===== config.mk =====
export PLATFORM = ihp-sg13g2
export DESIGN_NAME = uart_rx_flat
export DESIGN_NICKNAME = d
export VERILOG_FILES = /design/src/rtl/uart_pkg.sv /design/src/rtl/uart_rx_if.sv /design/src/rtl/uart_rx_sync2.sv /design/src/rtl/uart_rx.sv /design/src/flat_wrapper.sv
export SDC_FILE = /design/constraint.sdc
export NUM_CORES = 1
export LEC_CHECK = 0
export ABC_AREA = 1
export BUFFER_PORTS_ARGS = -buffer_cell sg13g2_buf_4
export CAP_MARGIN = 20
export CORE_MARGIN = 35
export CORE_UTILIZATION = 35
export CTS_CLUSTER_DIAMETER = 60
export DETAILED_ROUTE_END_ITERATION = 8
export PLACE_DENSITY_LB_ADDON = 0.1
export SYNTH_ARGS = -nofsm -noshare
export SYNTH_HDL_FRONTEND = slang
export SYNTH_SLANG_ARGS = --single-unit
export TNS_END_PERCENT = 10

===== constraint.sdc =====
create_clock -name clk -period 1.5 [get_ports clk]
set_clock_uncertainty 0.2 [all_clocks]
set_input_delay 0.075 -clock clk [delete_from_list [all_inputs] [get_ports clk]]
set_output_delay 0.075 -clock clk [all_outputs]
set_load 0.05 [all_outputs]

===== src/rtl/uart_pkg.sv =====
// uart_pkg: state encoding, default constants and clog2 helper shared by the UART RX/TX blocks
package uart_pkg;
    localparam int CLKS_PER_BIT_DEF = 868;
    localparam int DATA_BITS_DEF = 8;
    typedef enum logic [2:0] {IDLE, START, DATA, STOP, WAIT_IDLE} rx_state_t;
    function automatic int clog2(input int v);
        int r;
        r = 0;
        for (int i = 0; i < 31; i++)
            if ((1 << i) < v) r = i + 1;
        return r;
    endfunction
endpackage


===== src/rtl/uart_rx_if.sv =====
// uart_rx_if: received-byte interface between the UART receiver and the core
interface uart_rx_if #(parameter int DATA_BITS = uart_pkg::DATA_BITS_DEF);
    logic [DATA_BITS-1:0] data_out;
    logic data_valid;
    logic frame_err;
    logic busy;
    modport master(output data_out, data_valid, frame_err, busy);
    modport slave(input data_out, data_valid, frame_err, busy);
endinterface


===== src/rtl/uart_rx_sync2.sv =====
// uart_rx_sync2: two-flop synchronizer for the serial line, resets to idle-high
module uart_rx_sync2 (
    input  logic clk,
    input  logic rst,
    input  logic d,
    output logic q
);
    logic m;
    always_ff @(posedge clk)
        if (rst) {q, m} <= 2'b11;
        else {q, m} <= {m, d};
endmodule


===== src/rtl/uart_rx.sv =====
// uart_rx: 8N1-style UART receiver with mid-bit sampling on the system clock
module uart_rx
    import uart_pkg::*;
#(
    parameter int CLKS_PER_BIT = CLKS_PER_BIT_DEF,
    parameter int DATA_BITS = DATA_BITS_DEF
) (
    input logic clk,
    input logic rst,
    input logic rx_in,
    uart_rx_if.master rx
);
    localparam int CW = clog2(CLKS_PER_BIT);
    localparam int IW = clog2(DATA_BITS);
    localparam logic [CW-1:0] HALF = CW'(CLKS_PER_BIT / 2 - 1);
    localparam logic [CW-1:0] LAST = CW'(CLKS_PER_BIT - 1);
    localparam logic [IW-1:0] IDX_LAST = IW'(DATA_BITS - 1);
    rx_state_t state, next;
    logic rx_s, rx_prev, shift, load, err;
    logic [CW-1:0] bit_cnt;
    logic [IW-1:0] idx;
    logic [DATA_BITS-1:0] shreg;
    uart_rx_sync2 sync (.clk(clk), .rst(rst), .d(rx_in), .q(rx_s));
    always_ff @(posedge clk)
        if (rst) state <= IDLE;
        else state <= next;
    always_comb begin
        next = state;
        shift = 1'b0;
        load = 1'b0;
        err = 1'b0;
        case (state)
            IDLE: next = (rx_prev && !rx_s) ? START : IDLE;
            START: next = (bit_cnt != HALF) ? START : rx_s ? IDLE : DATA;
            DATA: begin
                shift = bit_cnt == LAST;
                next = (shift && idx == IDX_LAST) ? STOP : DATA;
            end
            STOP: begin
                load = bit_cnt == LAST && rx_s;
                err = bit_cnt == LAST && !rx_s;
                next = load ? IDLE : err ? WAIT_IDLE : STOP;
            end
            WAIT_IDLE: next = rx_s ? IDLE : WAIT_IDLE;
            default: next = IDLE;
        endcase
    end
    // bit_cnt restarts on every state change and after each data-bit sample
    always_ff @(posedge clk)
        if (rst) begin
            rx_prev <= 1'b1;
            bit_cnt <= '0;
            idx <= '0;
            shreg <= '0;
            rx.data_out <= '0;
            rx.data_valid <= 1'b0;
            rx.frame_err <= 1'b0;
        end else begin
            rx_prev <= rx_s;
            bit_cnt <= (next != state || shift) ? '0 : bit_cnt + 1'b1;
            idx <= !shift ? idx : (idx == IDX_LAST) ? '0 : idx + 1'b1;
            if (shift) shreg <= {rx_s, shreg[DATA_BITS-1:1]};
            if (load) rx.data_out <= shreg;
            rx.data_valid <= load;
            rx.frame_err <= err;
        end
    assign rx.busy = state != IDLE;
endmodule

===== src/flat_wrapper.sv =====
// flat-port wrapper written by rule: the top's interface ports become plain ports
module uart_rx_flat import uart_pkg::*;
#(
    parameter int CLKS_PER_BIT = CLKS_PER_BIT_DEF,
    parameter int DATA_BITS = DATA_BITS_DEF
)
  (clk, rst, rx_in, rx_data_out, rx_data_valid, rx_frame_err, rx_busy);
  uart_rx_if #(.DATA_BITS(DATA_BITS)) rx_i ();
  input logic clk;
  input logic rst;
  input logic rx_in;
  output wire logic [$bits(rx_i.data_out)-1:0] rx_data_out;
  output wire logic [$bits(rx_i.data_valid)-1:0] rx_data_valid;
  output wire logic [$bits(rx_i.frame_err)-1:0] rx_frame_err;
  output wire logic [$bits(rx_i.busy)-1:0] rx_busy;
  assign rx_data_out = rx_i.data_out;
  assign rx_data_valid = rx_i.data_valid;
  assign rx_frame_err = rx_i.frame_err;
  assign rx_busy = rx_i.busy;
  uart_rx #(.CLKS_PER_BIT(CLKS_PER_BIT), .DATA_BITS(DATA_BITS)) u_core (.clk(clk), .rst(rst), .rx_in(rx_in), .rx(rx_i));
endmodule

# == Word level (Yosys, flattened, before mapping) ==
# Index checks and enable logic that the tools add are counted.
# W data, S select, Z words.
# op_classes
n_reduce_logical,10
muxes,11
eq_ne,8
bitwise,1
n_addsub,2
# op_table
operator,count
$mux W3,5
$pmux W3 S5,1
$add A10 B1 Y10 const B,1
$eq A10 B10 Y1 const B,1
$ne A10 B9 Y1 const B,1
$eq A3 B2 Y1 const B,2
$eq A3 B3 Y1 const B,2
$logic_and A1 B1 Y1,4
$mux W1,4
$reduce_or A2 Y1,2
$add A3 B1 Y3 const B,1
$eq A3 B1 Y1 const B,1
$logic_not A3 Y1,1
$ne A3 B3 Y1,1
$reduce_bool A3 Y1,1
$mux W2,1
$logic_not A1 Y1,1
$logic_or A1 B1 Y1,1
$not A1 Y1,1
# totals
in_bits,3
ff_bits,37
elab_cells,42
out_inout_bits,11

# == Logic depth before layout (Yosys ltp) ==
# Gate-level depths: netlist (run 1).
# logic_depth
ltp_word,8
depth_mapped,11
depth_no_buf,10

# == Hierarchy ==
# A second synthesis (run 1) with hierarchy kept.
# hier_totals
hier_cells,202
hier_area_um2,3267.7
# modules_own_cells
mod,seq_area_each_um2,n_inst,area_each_um2,cells_each
uart_rx,1714.6,1,3115.3,194
uart_rx_sync2,98.0,1,152.4,8

# == Worst setup path before layout (run 1) ==
# No wires, ideal clock.
# synth_path
path_kind,reg2reg
start,register u_core.state[0]
end,register u_core.bit_cnt[1]
path_slack_ns,0.044
path_stages_with_launch,8
synth_period_minus_slack_ns,1.456
setup_time_ns,0.132
arrival_time_ns,1.124
path_buffers,0
required_ns,1.168
cell_sequence,dfrbpq_1 inv_1 nand3_1 nand3b_1 nor2b_1 nand3_1 nor2_2 nor3_1
# synth_via
elab_chain_len,5
word_cells_on_any_way,10
classes_between,eq/ne (5); mux (2); reduce/logical (3)
# synth_lines
item,line,text
from (decl),uart_rx.sv:18,"rx_state_t state, next;"
from (signal assigned),uart_rx.sv:26,else state <= next;
$eq A3 B3 Y1 (tied with other cells),uart_rx.sv:32,case (state)
$pmux W3 S5,uart_rx.sv:32,
$ne A3 B3 Y1,uart_rx.sv:60,bit_cnt <= (next != state || shift) ? '0 : bit_cnt + 1'b1;
$logic_or A1 B1 Y1 *,uart_rx.sv:60,
$reduce_or A2 Y1 (no source line) *,--,
to (signal assigned),uart_rx.sv:60,
to (decl),uart_rx.sv:20,logic [CW-1:0] bit_cnt;
# Mark *: on every way between the ends. The rest lies on a longest branch, timed or not.
# A chain may end at the register's enable or synchronous reset.

# == Worst setup path after layout (run 1) ==
# layout_path
start,register u_core.bit_cnt[3]
end,register u_core.bit_cnt[3]
# layout_via
elab_chain_len,8
word_cells_on_any_way,15
classes_between,add/sub (1); eq/ne (3); mux (6); reduce/logical (5)
# layout_lines
item,line,text
$eq A10 B10 Y1,"uart_rx.sv:36, uart_rx.sv:40, uart_rx.sv:41",
$logic_and A1 B1 Y1,uart_rx.sv:41,err = bit_cnt == LAST && !rx_s;
$mux W3 (2 in series),uart_rx.sv:42,next = load ? IDLE : err ? WAIT_IDLE : STOP;
$pmux W3 S5,uart_rx.sv:32,
$ne A3 B3 Y1,uart_rx.sv:60,
$logic_or A1 B1 Y1,uart_rx.sv:60,
$reduce_or A2 Y1 (no source line),--,
# Several ways; a longest one is shown, not always the timed one.

==> impl_metrics.json, run 1 <==
{
  "yosys_most_used_dff": "sg13g2_dfrbpq_1",
  "area_delta_synth_final_pct": 21.84,
  "number_of_remaining_drc_errors": 0,
  "cts-buffers-inserted": 9,
  "detailed_place.area_um2": 3752,
  "critical_path.endpoint_type": "flop",
  "clk_latency_ns": 0.22,
  "syn_area_um2": 3257,
  "crit_arrival_ns": 1.30,
  "core_region_area_um2": 8709,
  "dp.cells": 254,
  "placement.io_buffers": 13,
  "hold-worst-slack_ns": 0.07290,
  "place.detailed.hpwl_um": 4052,
  "grt_pass1_wl_um": 8380,
  "reg2reg_setup_slack_ns": 0.11,
  "grt.overflow.total": 0,
  "synth_cell_type_count": 27,
  "initial_core_util_pct": 37.40,
  "irDropWorstVdd_mv": 3.522,
  "cpMostUsedCell": "sg13g2_nand2_2",
  "row_count": 24,
  "slew-limit-headroom_pct": 91.36,
  "ratio_of_routed_vias_to_standard_cells": 5.185,
  "cts_tree": "built",
  "critPathMaxFanout": 8,
  "first_global_vias": 1496,
  "finalNetCount": 273,
  "fmaxAchievable_mhz": 717.5,
  "postSynthCellCount": 197,
  "cts_max_level": 3,
  "rsz0062_at_grt": "yes",
  "clock_path_buffers": 2,
  "synth.cells.most_frequent": "37 x sg13g2_dfrbpq_1, 24 x sg13g2_inv_1, 18 x sg13g2_a21oi_1, 18 x sg13g2_o21ai_1, 17 x sg13g2_nand2_1",
  "routed-via-count": 1405,
  "ff_latch_count_synth": 37,
  "final_number_of_max_transition_violations": 0,
  "grt_antenna_before_repair": 0,
  "r2r-start": "u_core.bit_cnt[3]",
  "synth_xor_xnor_area_share_pct": 3.120,
  "critical_path_type": "reg2reg",
  "worst_slew_pin_slew_ns": 0.2166,
  "cell_taking_the_most_area_after_synthesis": "sg13g2_dfrbpq_1",
  "clkSlewWorstSetupHoldPaths_ns": 0.04,
  "synthesis.yosys.warnings": 1,
  "critical_path.cell_chain": "inv_8 -> nand2_2 -> nor3_2 -> buf_1 -> nand3_1 -> nor2b_1 -> nand2_1 -> nor2b_2 -> nand2_2 -> buf_4 -> nor3_1",
  "dpl_worst_slack_ns": 0.1068,
  "fp.dieArea_um2": 27710,
  "reg2reg_to": "u_core.bit_cnt[3]",
  "holdCritStartpoint": "u_core.sync.m",
  "synth.yosys.seq_area_share_pct": 55.65,
  "synth_mux_area_share_pct": 0,
  "cpMaxStageDelayCell": "sg13g2_dfrbpq_1",
  "crit_path_start_kind": "flop",
  "grt.total_usage_pct": 2.639,
  "cpLargestDelayFamily": "simple AND/OR/NAND/NOR gates",
  "tap-cell-count": 0,
  "dieHeight_um": 166.5,
  "detailed_routing_iterations_pass_1": 4,
  "worstSetupEndpoint": "u_core.bit_cnt[3]",
  "final.min_clock_period_ns": 1.394,
  "finalHoldViolCount": 0,
  "cp.required_ns": 1.41,
  "fin_crit_sh_pct": 92.92,
  "number_of_max_fanout_violations_in_the_final_report": 0,
  "io_pins": 14,
  "cp_num_buf_inv": 3,
  "cellPowerDensity_nw_per_um2": 471.5,
  "synth-compound-area-share_pct": 10.47,
  "routed_wl_um": 5254,
  "fin_cells": 271,
  "design_area_um2": 3968,
  "num_antenna_cells": 0,
  "layout_setup_ws_ns": 0.1062,
  "drt-initial-drc-count": 50,
  "gp_congestion": 0.4790,
  "yosys-top-cells-area": "sg13g2_dfrbpq_1 56%, sg13g2_a21oi_1 5.0%, sg13g2_o21ai_1 5.0%, sg13g2_nand3_1 4.2%, sg13g2_inv_1 4.0%",
  "clock_sink_count": 37,
  "status": "completed",
  "power_leakage_nw": 310.1,
  "finalSetupViolCount": 0,
  "ctsRootBufferMaster": "sg13g2_buf_4",
  "simple_logic_cell_fraction_of_the_synthesized_area_pct": 23.45,
  "yosysMostFrequentCell": "sg13g2_dfrbpq_1",
  "ant_nets": 0,
  "worstSetupStartpoint": "u_core.bit_cnt[3]",
  "layout-drive-gt1-share_pct": 16.24,
  "post_synth.cell_area_avg_um2": 16.53,
  "critical-path-max-stage-delay_ns": 0.22,
  "netlist.area_leader.share_pct": 55.65,
  "timing.reg2reg.worst_path_depth": 11,
  "hold_path_class": "reg2reg",
  "synth_comb_area_leader": "simple AND/OR/NAND/NOR gates",
  "critical_path_cell_count": 11,
  "die_w_um": 166.5,
  "wl_per_cell_um": 19.39,
  "largest_net_degree_at_the_start_of_global_routing": 9,
  "maxCapViolations": 0
}
==> sequential cells by signal (all words and copies together) (netlist names) <==
| signal | cells |
|---|---|
| u_core.bit_cnt | 10 |
| u_core.idx | 3 |
| u_core.rx.data_out | 8 |
| u_core.rx.data_valid | 1 |
| u_core.rx.frame_err | 1 |
| u_core.rx_prev | 1 |
| u_core.shreg | 8 |
| u_core.state | 3 |
| u_core.sync.m | 1 |
| u_core.sync.q | 1 |
==> per-layer routing <==
layer   part of all wire, %  wire length (um)  global-route usage (%)  up-vias
Metal3                   52              2734                   5.161       11
Metal1                    -                 -                       -      786
Metal4                 0.88                46                       0        0
Metal5                    0                 0                       0        -
Metal2                   47              2473                   5.387      608
==> per-stage QoR <==
stage               util (%)  setup TNS (ns)  power, W
finish                 45.56               0  0.001871
global route           45.56        -0.03893  0.001933
CTS                    45.15               0  0.001886
detailed placement     43.08               0  0.001424
global placement       43.08               0  0.001425
floorplan                  -               0  0.001403
==> final cells by class <==
type,instances,area (um2)
Clock buffer,9,130.6
Inverter,28,170.6
Clock inverter,3,16.33
Timing Repair Buffer,30,355.6
Tie cell,37,268.5
Fill cell,538,4741
Sequential cell,37,1814
Multi-Input combinational cell,127,1212
==> cell families (layout without fill, tap and decap cells) <==
| family | count (synthesis) | after routing |
|---|---|---|
| and+or+nand+nor | 83 | 83 |
| other | 1 | 37 |
| AOI/OAI and AO/OA | 37 | 37 |
| xor gates and xnor gates | 7 | 7 |
| DFF | 37 | 37 |
| buffers and inverters | 32 | 70 |
==> how the worst min path moves through the flow <==
stage	endpoint	depth (start not counted)
finish	u_core.sync.q	1
global route	u_core.sync.q	1
CTS	u_core.sync.q	1
detailed placement	u_core.state[1]	2
global placement	u_core.state[1]	2
floorplan	u_core.state[1]	1
==> cell usage in the layout, fill, tap and decap left out, types with 13 or more instances in the layout <==
cell type / instances
sg13g2_tiehi: 37
sg13g2_dfrbpq_1: 36
sg13g2_inv_1: 27
sg13g2_buf_4: 23
sg13g2_o21ai_1: 18
sg13g2_nand2_1: 17
sg13g2_a21oi_1: 17
sg13g2_nand3_1: 15
sg13g2_nor2_1: 13
sg13g2_nor3_1: 13
==> power by group <==
part           switching [W]  internal (W)
sequential        0.00000666       0.00134
clock               0.000232      0.000226
combinational      0.0000421     0.0000263
total               0.000281       0.00159
==> what timing repair did <==
item                       4_1_cts  5_1_grt
hold endpoints to repair         8        0
hold buffers                     2        0
setup buffers                    0        3
gates resized for setup          0        4
setup endpoints to repair        0       11
Power figures use the tool's default switching activity.
==> inputs of run 2 (changes only) <==
CORE_ASPECT_RATIO = 0.75   (was unset)
==> impl_metrics.json, run 2 (same netlist as run 1, synthesis figures left out) <==
{
  "holdCritStartpoint": "u_core.sync.m",
  "place.detailed.hpwl_um": 4015,
  "ratio_of_routed_vias_to_standard_cells": 5.182,
  "grt_pass1_wl_um": 8366,
  "clk_latency_ns": 0.23,
  "fmaxAchievable_mhz": 715.2,
  "crit_path_start_kind": "flop",
  "rsz0062_at_grt": "no",
  "worst_slew_pin_slew_ns": 0.1864,
  "slew-limit-headroom_pct": 92.57,
  "critical_path.endpoint_type": "flop",
  "gr_busiest_metal": "Metal3",
  "crit_arrival_ns": 1.29,
  "metal3_usage_pct": 5.334,
  "power_leakage_nw": 315.9,
  "number_of_max_fanout_violations_in_the_final_report": 0,
  "design_area_um2": 3961,
  "fp.dieArea_um2": 27850,
  "final.min_clock_period_ns": 1.398,
  "cts_max_level": 3,
  "critical_path_type": "reg2reg",
  "first_global_vias": 1491,
  "num_antenna_cells": 0,
  "layout-drive-gt1-share_pct": 16.73,
  "cp_num_buf_inv": 2,
  "cp.required_ns": 1.40,
  "layout_top_registers": "u_core.bit_cnt x10, u_core.rx.data_out x8, u_core.shreg x8",
  "number_of_remaining_drc_errors": 0,
  "core_region_area_um2": 8802,
  "fin_crit_sh_pct": 93.22,
  "gp_congestion": 0.4791,
  "finalHoldViolCount": 0,
  "grt.total_usage_pct": 2.669,
  "ctsRootBufferMaster": "sg13g2_buf_4",
  "area_delta_synth_final_pct": 21.62,
  "ant_nets": 0,
  "routed-via-count": 1394,
  "irDropWorstVdd_mv": 4.936,
  "io_pins": 14,
  "multiInputGateArea_um2": 1221,
  "layout.area.seq_um2": 1813,
  "hold_path_depth": 1,
  "maxCapViolations": 0,
  "reg2reg_to": "u_core.bit_cnt[7]",
  "final.setup.tns_ns": 0,
  "cellPowerDensity_nw_per_um2": 471.5,
  "cts_tree": "built",
  "tap-cell-count": 0,
  "die_w_um": 181.4,
  "r2r-start": "u_core.bit_cnt[3]",
  "wl_per_cell_um": 19.23,
  "clkSlewWorstSetupHoldPaths_ns": 0.04,
  "reg2reg_setup_slack_ns": 0.10,
  "cpLargestDelayFamily": "simple AND/OR/NAND/NOR gates",
  "drt-initial-drc-count": 60,
  "most-common-layout-cells": "37 x sg13g2_dfrbpq_1, 37 x sg13g2_tiehi, 27 x sg13g2_inv_1",
  "regMostFlops": "u_core.bit_cnt",
  "finalSetupViolCount": 0,
  "grt_antenna_before_repair": 0,
  "hold_path_class": "reg2reg",
  "timing.reg2reg.worst_path_depth": 9,
  "critical_path.cell_chain": "inv_8 -> nand2_2 -> nor3_2 -> nand3_1 -> nand3_1 -> nor2b_2 -> nand2_2 -> buf_4 -> nor3_1",
  "critPathMaxFanout": 8,
  "dieHeight_um": 153.5,
  "largest_reg_flops": 10,
  "clock_path_buffers": 2,
  "finalNetCount": 271,
  "placement.io_buffers": 13,
  "clock_sink_count": 37,
  "largest_net_degree_at_the_start_of_global_routing": 9,
  "detailed_place.area_um2": 3750,
  "grt.overflow.total": 0,
  "n_fill_cell": 543,
  "grt_util_metal2_pct": 5.308,
  "routed_wl_um": 5173,
  "row_count": 21,
  "cpMaxStageDelayCell": "sg13g2_dfrbpq_1",
  "detailed_routing_iterations_pass_1": 4,
  "cts-buffers-inserted": 9,
  "worst_hold_path.endpoint": "u_core.sync.q",
  "initial_core_util_pct": 37.00,
  "critical-path-max-stage-delay_ns": 0.22,
  "use_metal4_pct": 0,
  "final_number_of_max_transition_violations": 0,
  "total_power_w": 0.001868,
  "status": "completed"
}
-- run 2: cell count changes in the layout (fill, tap and decap cells not counted) --
cell / previous run / this run
sg13g2_buf_1: 12 / 10
sg13g2_nor2_1: 13 / 11
sg13g2_nor2_2: 1 / 3
sg13g2_a21oi_1: 17 / 18
sg13g2_a21oi_2: 2 / 1
sg13g2_dfrbpq_1: 36 / 37
sg13g2_dfrbpq_2: 1 / 0
sg13g2_nor3_1: 13 / 12
sg13g2_nor3_2: 5 / 6
-- run 2: worst max-delay path by stage --
stage / from / to / slack, ns / cells after the start
2_1_floorplan: u_core.state[0] / u_core.bit_cnt[1] / 0.04 / 7
3_3_place_gp: u_core.state[2] / u_core.bit_cnt[2] / 0.1 / 10
3_5_place_dp: u_core.bit_cnt[5] / u_core.bit_cnt[2] / 0.09 / 8
4_1_cts: u_core.bit_cnt[5] / u_core.bit_cnt[3] / 0.08 / 8
5_1_grt: u_core.bit_cnt[3] / u_core.bit_cnt[7] / 0.003 / 9
6_report: u_core.bit_cnt[3] / u_core.bit_cnt[7] / 0.10 / 9
-- run 2: where the power goes --
part,total (W),internal [W],switching [W]
registers,0.00135,0.00134,0.00000842
clock network,0.000455,0.000225,0.000229
logic,0.0000663,0.0000252,0.0000411
-- run 2: what timing repair did --
action / in CTS / in global routing
resized for setup: 0 / 4
setup buffers: 0 / 2
hold buffers: 2 / 0
endpoints found under the hold margin: 8 / 0
endpoints found under the setup margin: 0 / 9
-- run 2: layout make-up --
| cell class | count | area share [%] |
|---|---|---|
| timing repair buffer | 28 | 8.612 |
| sequential | 37 | 45.76 |
| multi-input combinational | 127 | 30.83 |
| inverter | 28 | 4.306 |
| tie | 37 | 6.780 |
| clock inverter | 3 | 0.4123 |
| clock buffer | 9 | 3.298 |
-- run 2: per-layer routing --
layer	vias up	wire, um	share of wire (%)
Metal1	779	-	-
Metal2	608	2292	44
Metal3	7	2860	55
Metal4	0	20	0.39
Metal5	-	0	0
-- run 2: metrics by stage --
step	worst slack, ns	util (%)	cells	hold WS (ns)
final	0.1017	45.00	269	0.07143
after global routing	0.003083	45.00	269	0.08171
after CTS	0.07538	44.65	267	0.06987
after global placement	0.09758	42.61	253	0.03553
after detailed placement	0.09318	42.61	253	0.03440
after floorplan	0.04371	-	233	-0.07228
==> inputs of run 3 (changes only) <==
ABC_AREA = 0   (was 1)
==> impl_metrics.json, run 3 <==
{
  "cp_num_buf_inv": 3,
  "power_leakage_nw": 312.7,
  "number_of_max_fanout_violations_in_the_final_report": 0,
  "detailed_place.area_um2": 3716,
  "crit_arrival_ns": 1.35,
  "cellPowerDensity_nw_per_um2": 465.1,
  "total_power_w": 0.001851,
  "grt_antenna_before_repair": 0,
  "finalSetupViolCount": 0,
  "clock_sink_count": 37,
  "timing.reg2reg.worst_path_depth": 9,
  "area_delta_synth_final_pct": 25.31,
  "fp.dieArea_um2": 27440,
  "cp.required_ns": 1.41,
  "cell_taking_the_most_area_after_synthesis": "sg13g2_dfrbpq_1",
  "status": "completed",
  "cpLargestDelayFamily": "simple AND/OR/NAND/NOR gates",
  "most-common-layout-cells": "37 x sg13g2_tiehi, 35 x sg13g2_dfrbpq_1, 24 x sg13g2_buf_4",
  "irDropWorstVdd_mv": 3.963,
  "ratio_of_routed_vias_to_standard_cells": 5.148,
  "final.setup.tns_ns": 0,
  "num_antenna_cells": 0,
  "largest_reg_flops": 10,
  "rsz0062_at_grt": "yes",
  "layout.core_utilization_pct": 45.60,
  "gp_congestion": 0.4751,
  "ctsRootBufferMaster": "sg13g2_buf_4",
  "yosys_most_used_dff": "sg13g2_dfrbpq_1",
  "cts_tree": "built",
  "routed-via-count": 1323,
  "fmaxAchievable_mhz": 695.9,
  "hold_path_depth": 1,
  "placement.io_buffers": 13,
  "holdCritStartpoint": "u_core.sync.m",
  "synth.yosys.seq_area_share_pct": 57.09,
  "post_synth.cell_area_avg_um2": 17.84,
  "design_area_um2": 3979,
  "critical_path.cell_chain": "nand2_1 -> or4_1 -> nor4_2 -> buf_1 -> nor4_1 -> o21ai_1 -> buf_2 -> buf_2 -> nor2_1",
  "cpMaxStageDelayCell": "sg13g2_or4_1",
  "power.share.switching_pct": 14.25,
  "fin_cells": 257,
  "clock_power_share_pct": 24.1,
  "tap-cell-count": 0,
  "critPathMaxFanout": 4,
  "critical-path-max-stage-delay_ns": 0.25,
  "syn_area_um2": 3175,
  "number_of_remaining_drc_errors": 0,
  "final.min_clock_period_ns": 1.437,
  "worst_slew_pin_slew_ns": 0.1776,
  "power.share.sequential_pct": 72.5,
  "critical_path_type": "reg2reg",
  "row_count": 21,
  "netlist.area_leader.share_pct": 57.09,
  "clkSlewWorstSetupHoldPaths_ns": 0.04,
  "synthesis.yosys.warnings": 1,
  "core_region_area_um2": 8725,
  "hold_path_class": "reg2reg",
  "crit_path_start_kind": "flop",
  "drt-initial-drc-count": 37,
  "layout_top_registers": "u_core.bit_cnt x10, u_core.rx.data_out x8, u_core.shreg x8",
  "cpMostUsedCell": "sg13g2_buf_2",
  "dp.cells": 238,
  "io_pins": 14,
  "mostFrequentLayoutCell": "sg13g2_tiehi",
  "grt.overflow.total": 0,
  "yosysMostFrequentCell": "sg13g2_dfrbpq_1",
  "cts_max_level": 3,
  "die_w_um": 180.0,
  "yosys-top-cells-area": "sg13g2_dfrbpq_1 57%, sg13g2_nand2_1 5.5%, sg13g2_nor2_1 5.0%, sg13g2_mux2_1 4.6%, sg13g2_nor2b_1 4.0%",
  "worst_hold_path.endpoint": "u_core.sync.q",
  "critical_path.endpoint_type": "flop",
  "r2r-start": "u_core.bit_cnt[6]",
  "final_number_of_max_transition_violations": 0,
  "ant_nets": 0,
  "finalHoldViolCount": 0,
  "reg2reg_setup_slack_ns": 0.06,
  "layout-drive-gt1-share_pct": 16.34,
  "ff_latch_count_synth": 37,
  "initial_core_util_pct": 36.39,
  "postSynthCellCount": 178,
  "regMostFlops": "u_core.bit_cnt",
  "dieHeight_um": 152.5,
  "clk_latency_ns": 0.23,
  "power.switching_w": 0.0002638,
  "routed_wl_um": 5002,
  "grt_pass1_wl_um": 7920,
  "first_global_vias": 1378,
  "clock_path_buffers": 2,
  "place.detailed.hpwl_um": 3862,
  "largest_net_degree_at_the_start_of_global_routing": 9,
  "reg2reg_to": "u_core.bit_cnt[9]",
  "fin_crit_sh_pct": 95.80,
  "wl_per_cell_um": 19.46,
  "grt.total_usage_pct": 2.576,
  "synth.cells.most_frequent": "37 x sg13g2_dfrbpq_1, 24 x sg13g2_nand2_1, 22 x sg13g2_nor2_1",
  "power.share.combinational_pct": 3.4,
  "maxCapViolations": 0,
  "synth_cell_type_count": 28,
  "detailed_routing_iterations_pass_1": 4,
  "intPower_w": 0.001587,
  "slew-limit-headroom_pct": 92.92,
  "finalNetCount": 259,
  "cts-buffers-inserted": 9
}
run 3: cell count changes after synthesis, sizes merged, moves of 7 or more:
cell,change
nor3,-17
o21ai,-13
a21oi,-9
nor2,+9
mux2,+8
xor2,+7
nand3,-8
nor2b,+11
inv,-24
run 3: power by group through the flow:
stage | combinational [W] | clock (W) | sequential, W
floorplan | 0.0000388 | 0 | 0.00136
global placement | 0.0000558 | 0 | 0.00136
detailed placement | 0.0000563 | 0 | 0.00136
CTS | 0.0000599 | 0.000461 | 0.00134
global route | 0.0000699 | 0.000492 | 0.00134
finish | 0.0000625 | 0.000446 | 0.00134
run 3: logic make-up (layout without fill, tap and decap cells):
kind of cell           after synthesis  after routing  synth area share (%)
multiplexers                         8              8                 4.572
other                                1             37                0.2286
AND/OR/NAND/NOR                     89             89                 24.06
buffers and inverters               12             55                 2.914
XOR/XNOR                            11             11                 5.029
flip-flops                          37             37                 57.09
AO/OA/AOI/OAI                       20             20                 6.111
run 3: per-stage QoR:
stage	hold WS (ns)	worst slack, ns
final	0.08713	0.06294
after floorplan	-0.01983	0.1540
after CTS	0.09006	0.002045
after global placement	0.03775	0.03877
after detailed placement	0.04079	0.01775
after global routing	0.09311	-0.02453
run 3: worst max path at each step:
stage	from	to	slack, ns	cells after the start
floorplan	u_core.bit_cnt[0]	u_core.rx.data_out[0]	0.15	7
global placement	u_core.bit_cnt[1]	u_core.bit_cnt[6]	0.04	8
detailed placement	u_core.bit_cnt[1]	u_core.shreg[5]	0.02	7
CTS	u_core.bit_cnt[8]	u_core.shreg[7]	0.002	7
global route	u_core.bit_cnt[9]	u_core.bit_cnt[9]	-0.02	9
finish	u_core.bit_cnt[6]	u_core.bit_cnt[9]	0.06	9
run 3: layout make-up:
| cell class | count | area (um2) |
|---|---|---|
| multi-input combinational | 128 | 1288 |
| timing repair buffer | 39 | 435.5 |
| tie | 37 | 268.5 |
| clock buffer | 9 | 130.6 |
| fill | 524 | 4746 |
| sequential | 37 | 1816 |
| clock inverter | 3 | 16.33 |
| inverter | 4 | 23.59 |
run 3: layer usage:
metal | track usage [%] | vias up | routed length (um) | share of wire [%]
Metal5 | 0 | - | 0 | 0
Metal1 | - | 743 | - | -
Metal4 | 0 | 0 | 15 | 0.30
Metal2 | 5.154 | 574 | 2411 | 48
Metal3 | 5.125 | 6 | 2575 | 51
run 3: worst register-to-register path, stage delays in order (launching register included):
cell and delay [ns]:
sg13g2_dfrbpq_2 0.20, sg13g2_nand2_1 0.05, sg13g2_or4_1 0.25, sg13g2_nor4_2 0.19, sg13g2_buf_1 0.11, sg13g2_nor4_1 0.04, sg13g2_o21ai_1 0.05, sg13g2_buf_2 0.11
sg13g2_buf_2 0.09, sg13g2_nor2_1 0.04
run 3: timing repair:
action	4_1_cts	5_1_grt
endpoints found under the setup margin	1	28
pin swaps	1	5
hold endpoints to repair	12	0
hold buffers	2	0
setup buffers	0	5
resized for setup	0	11
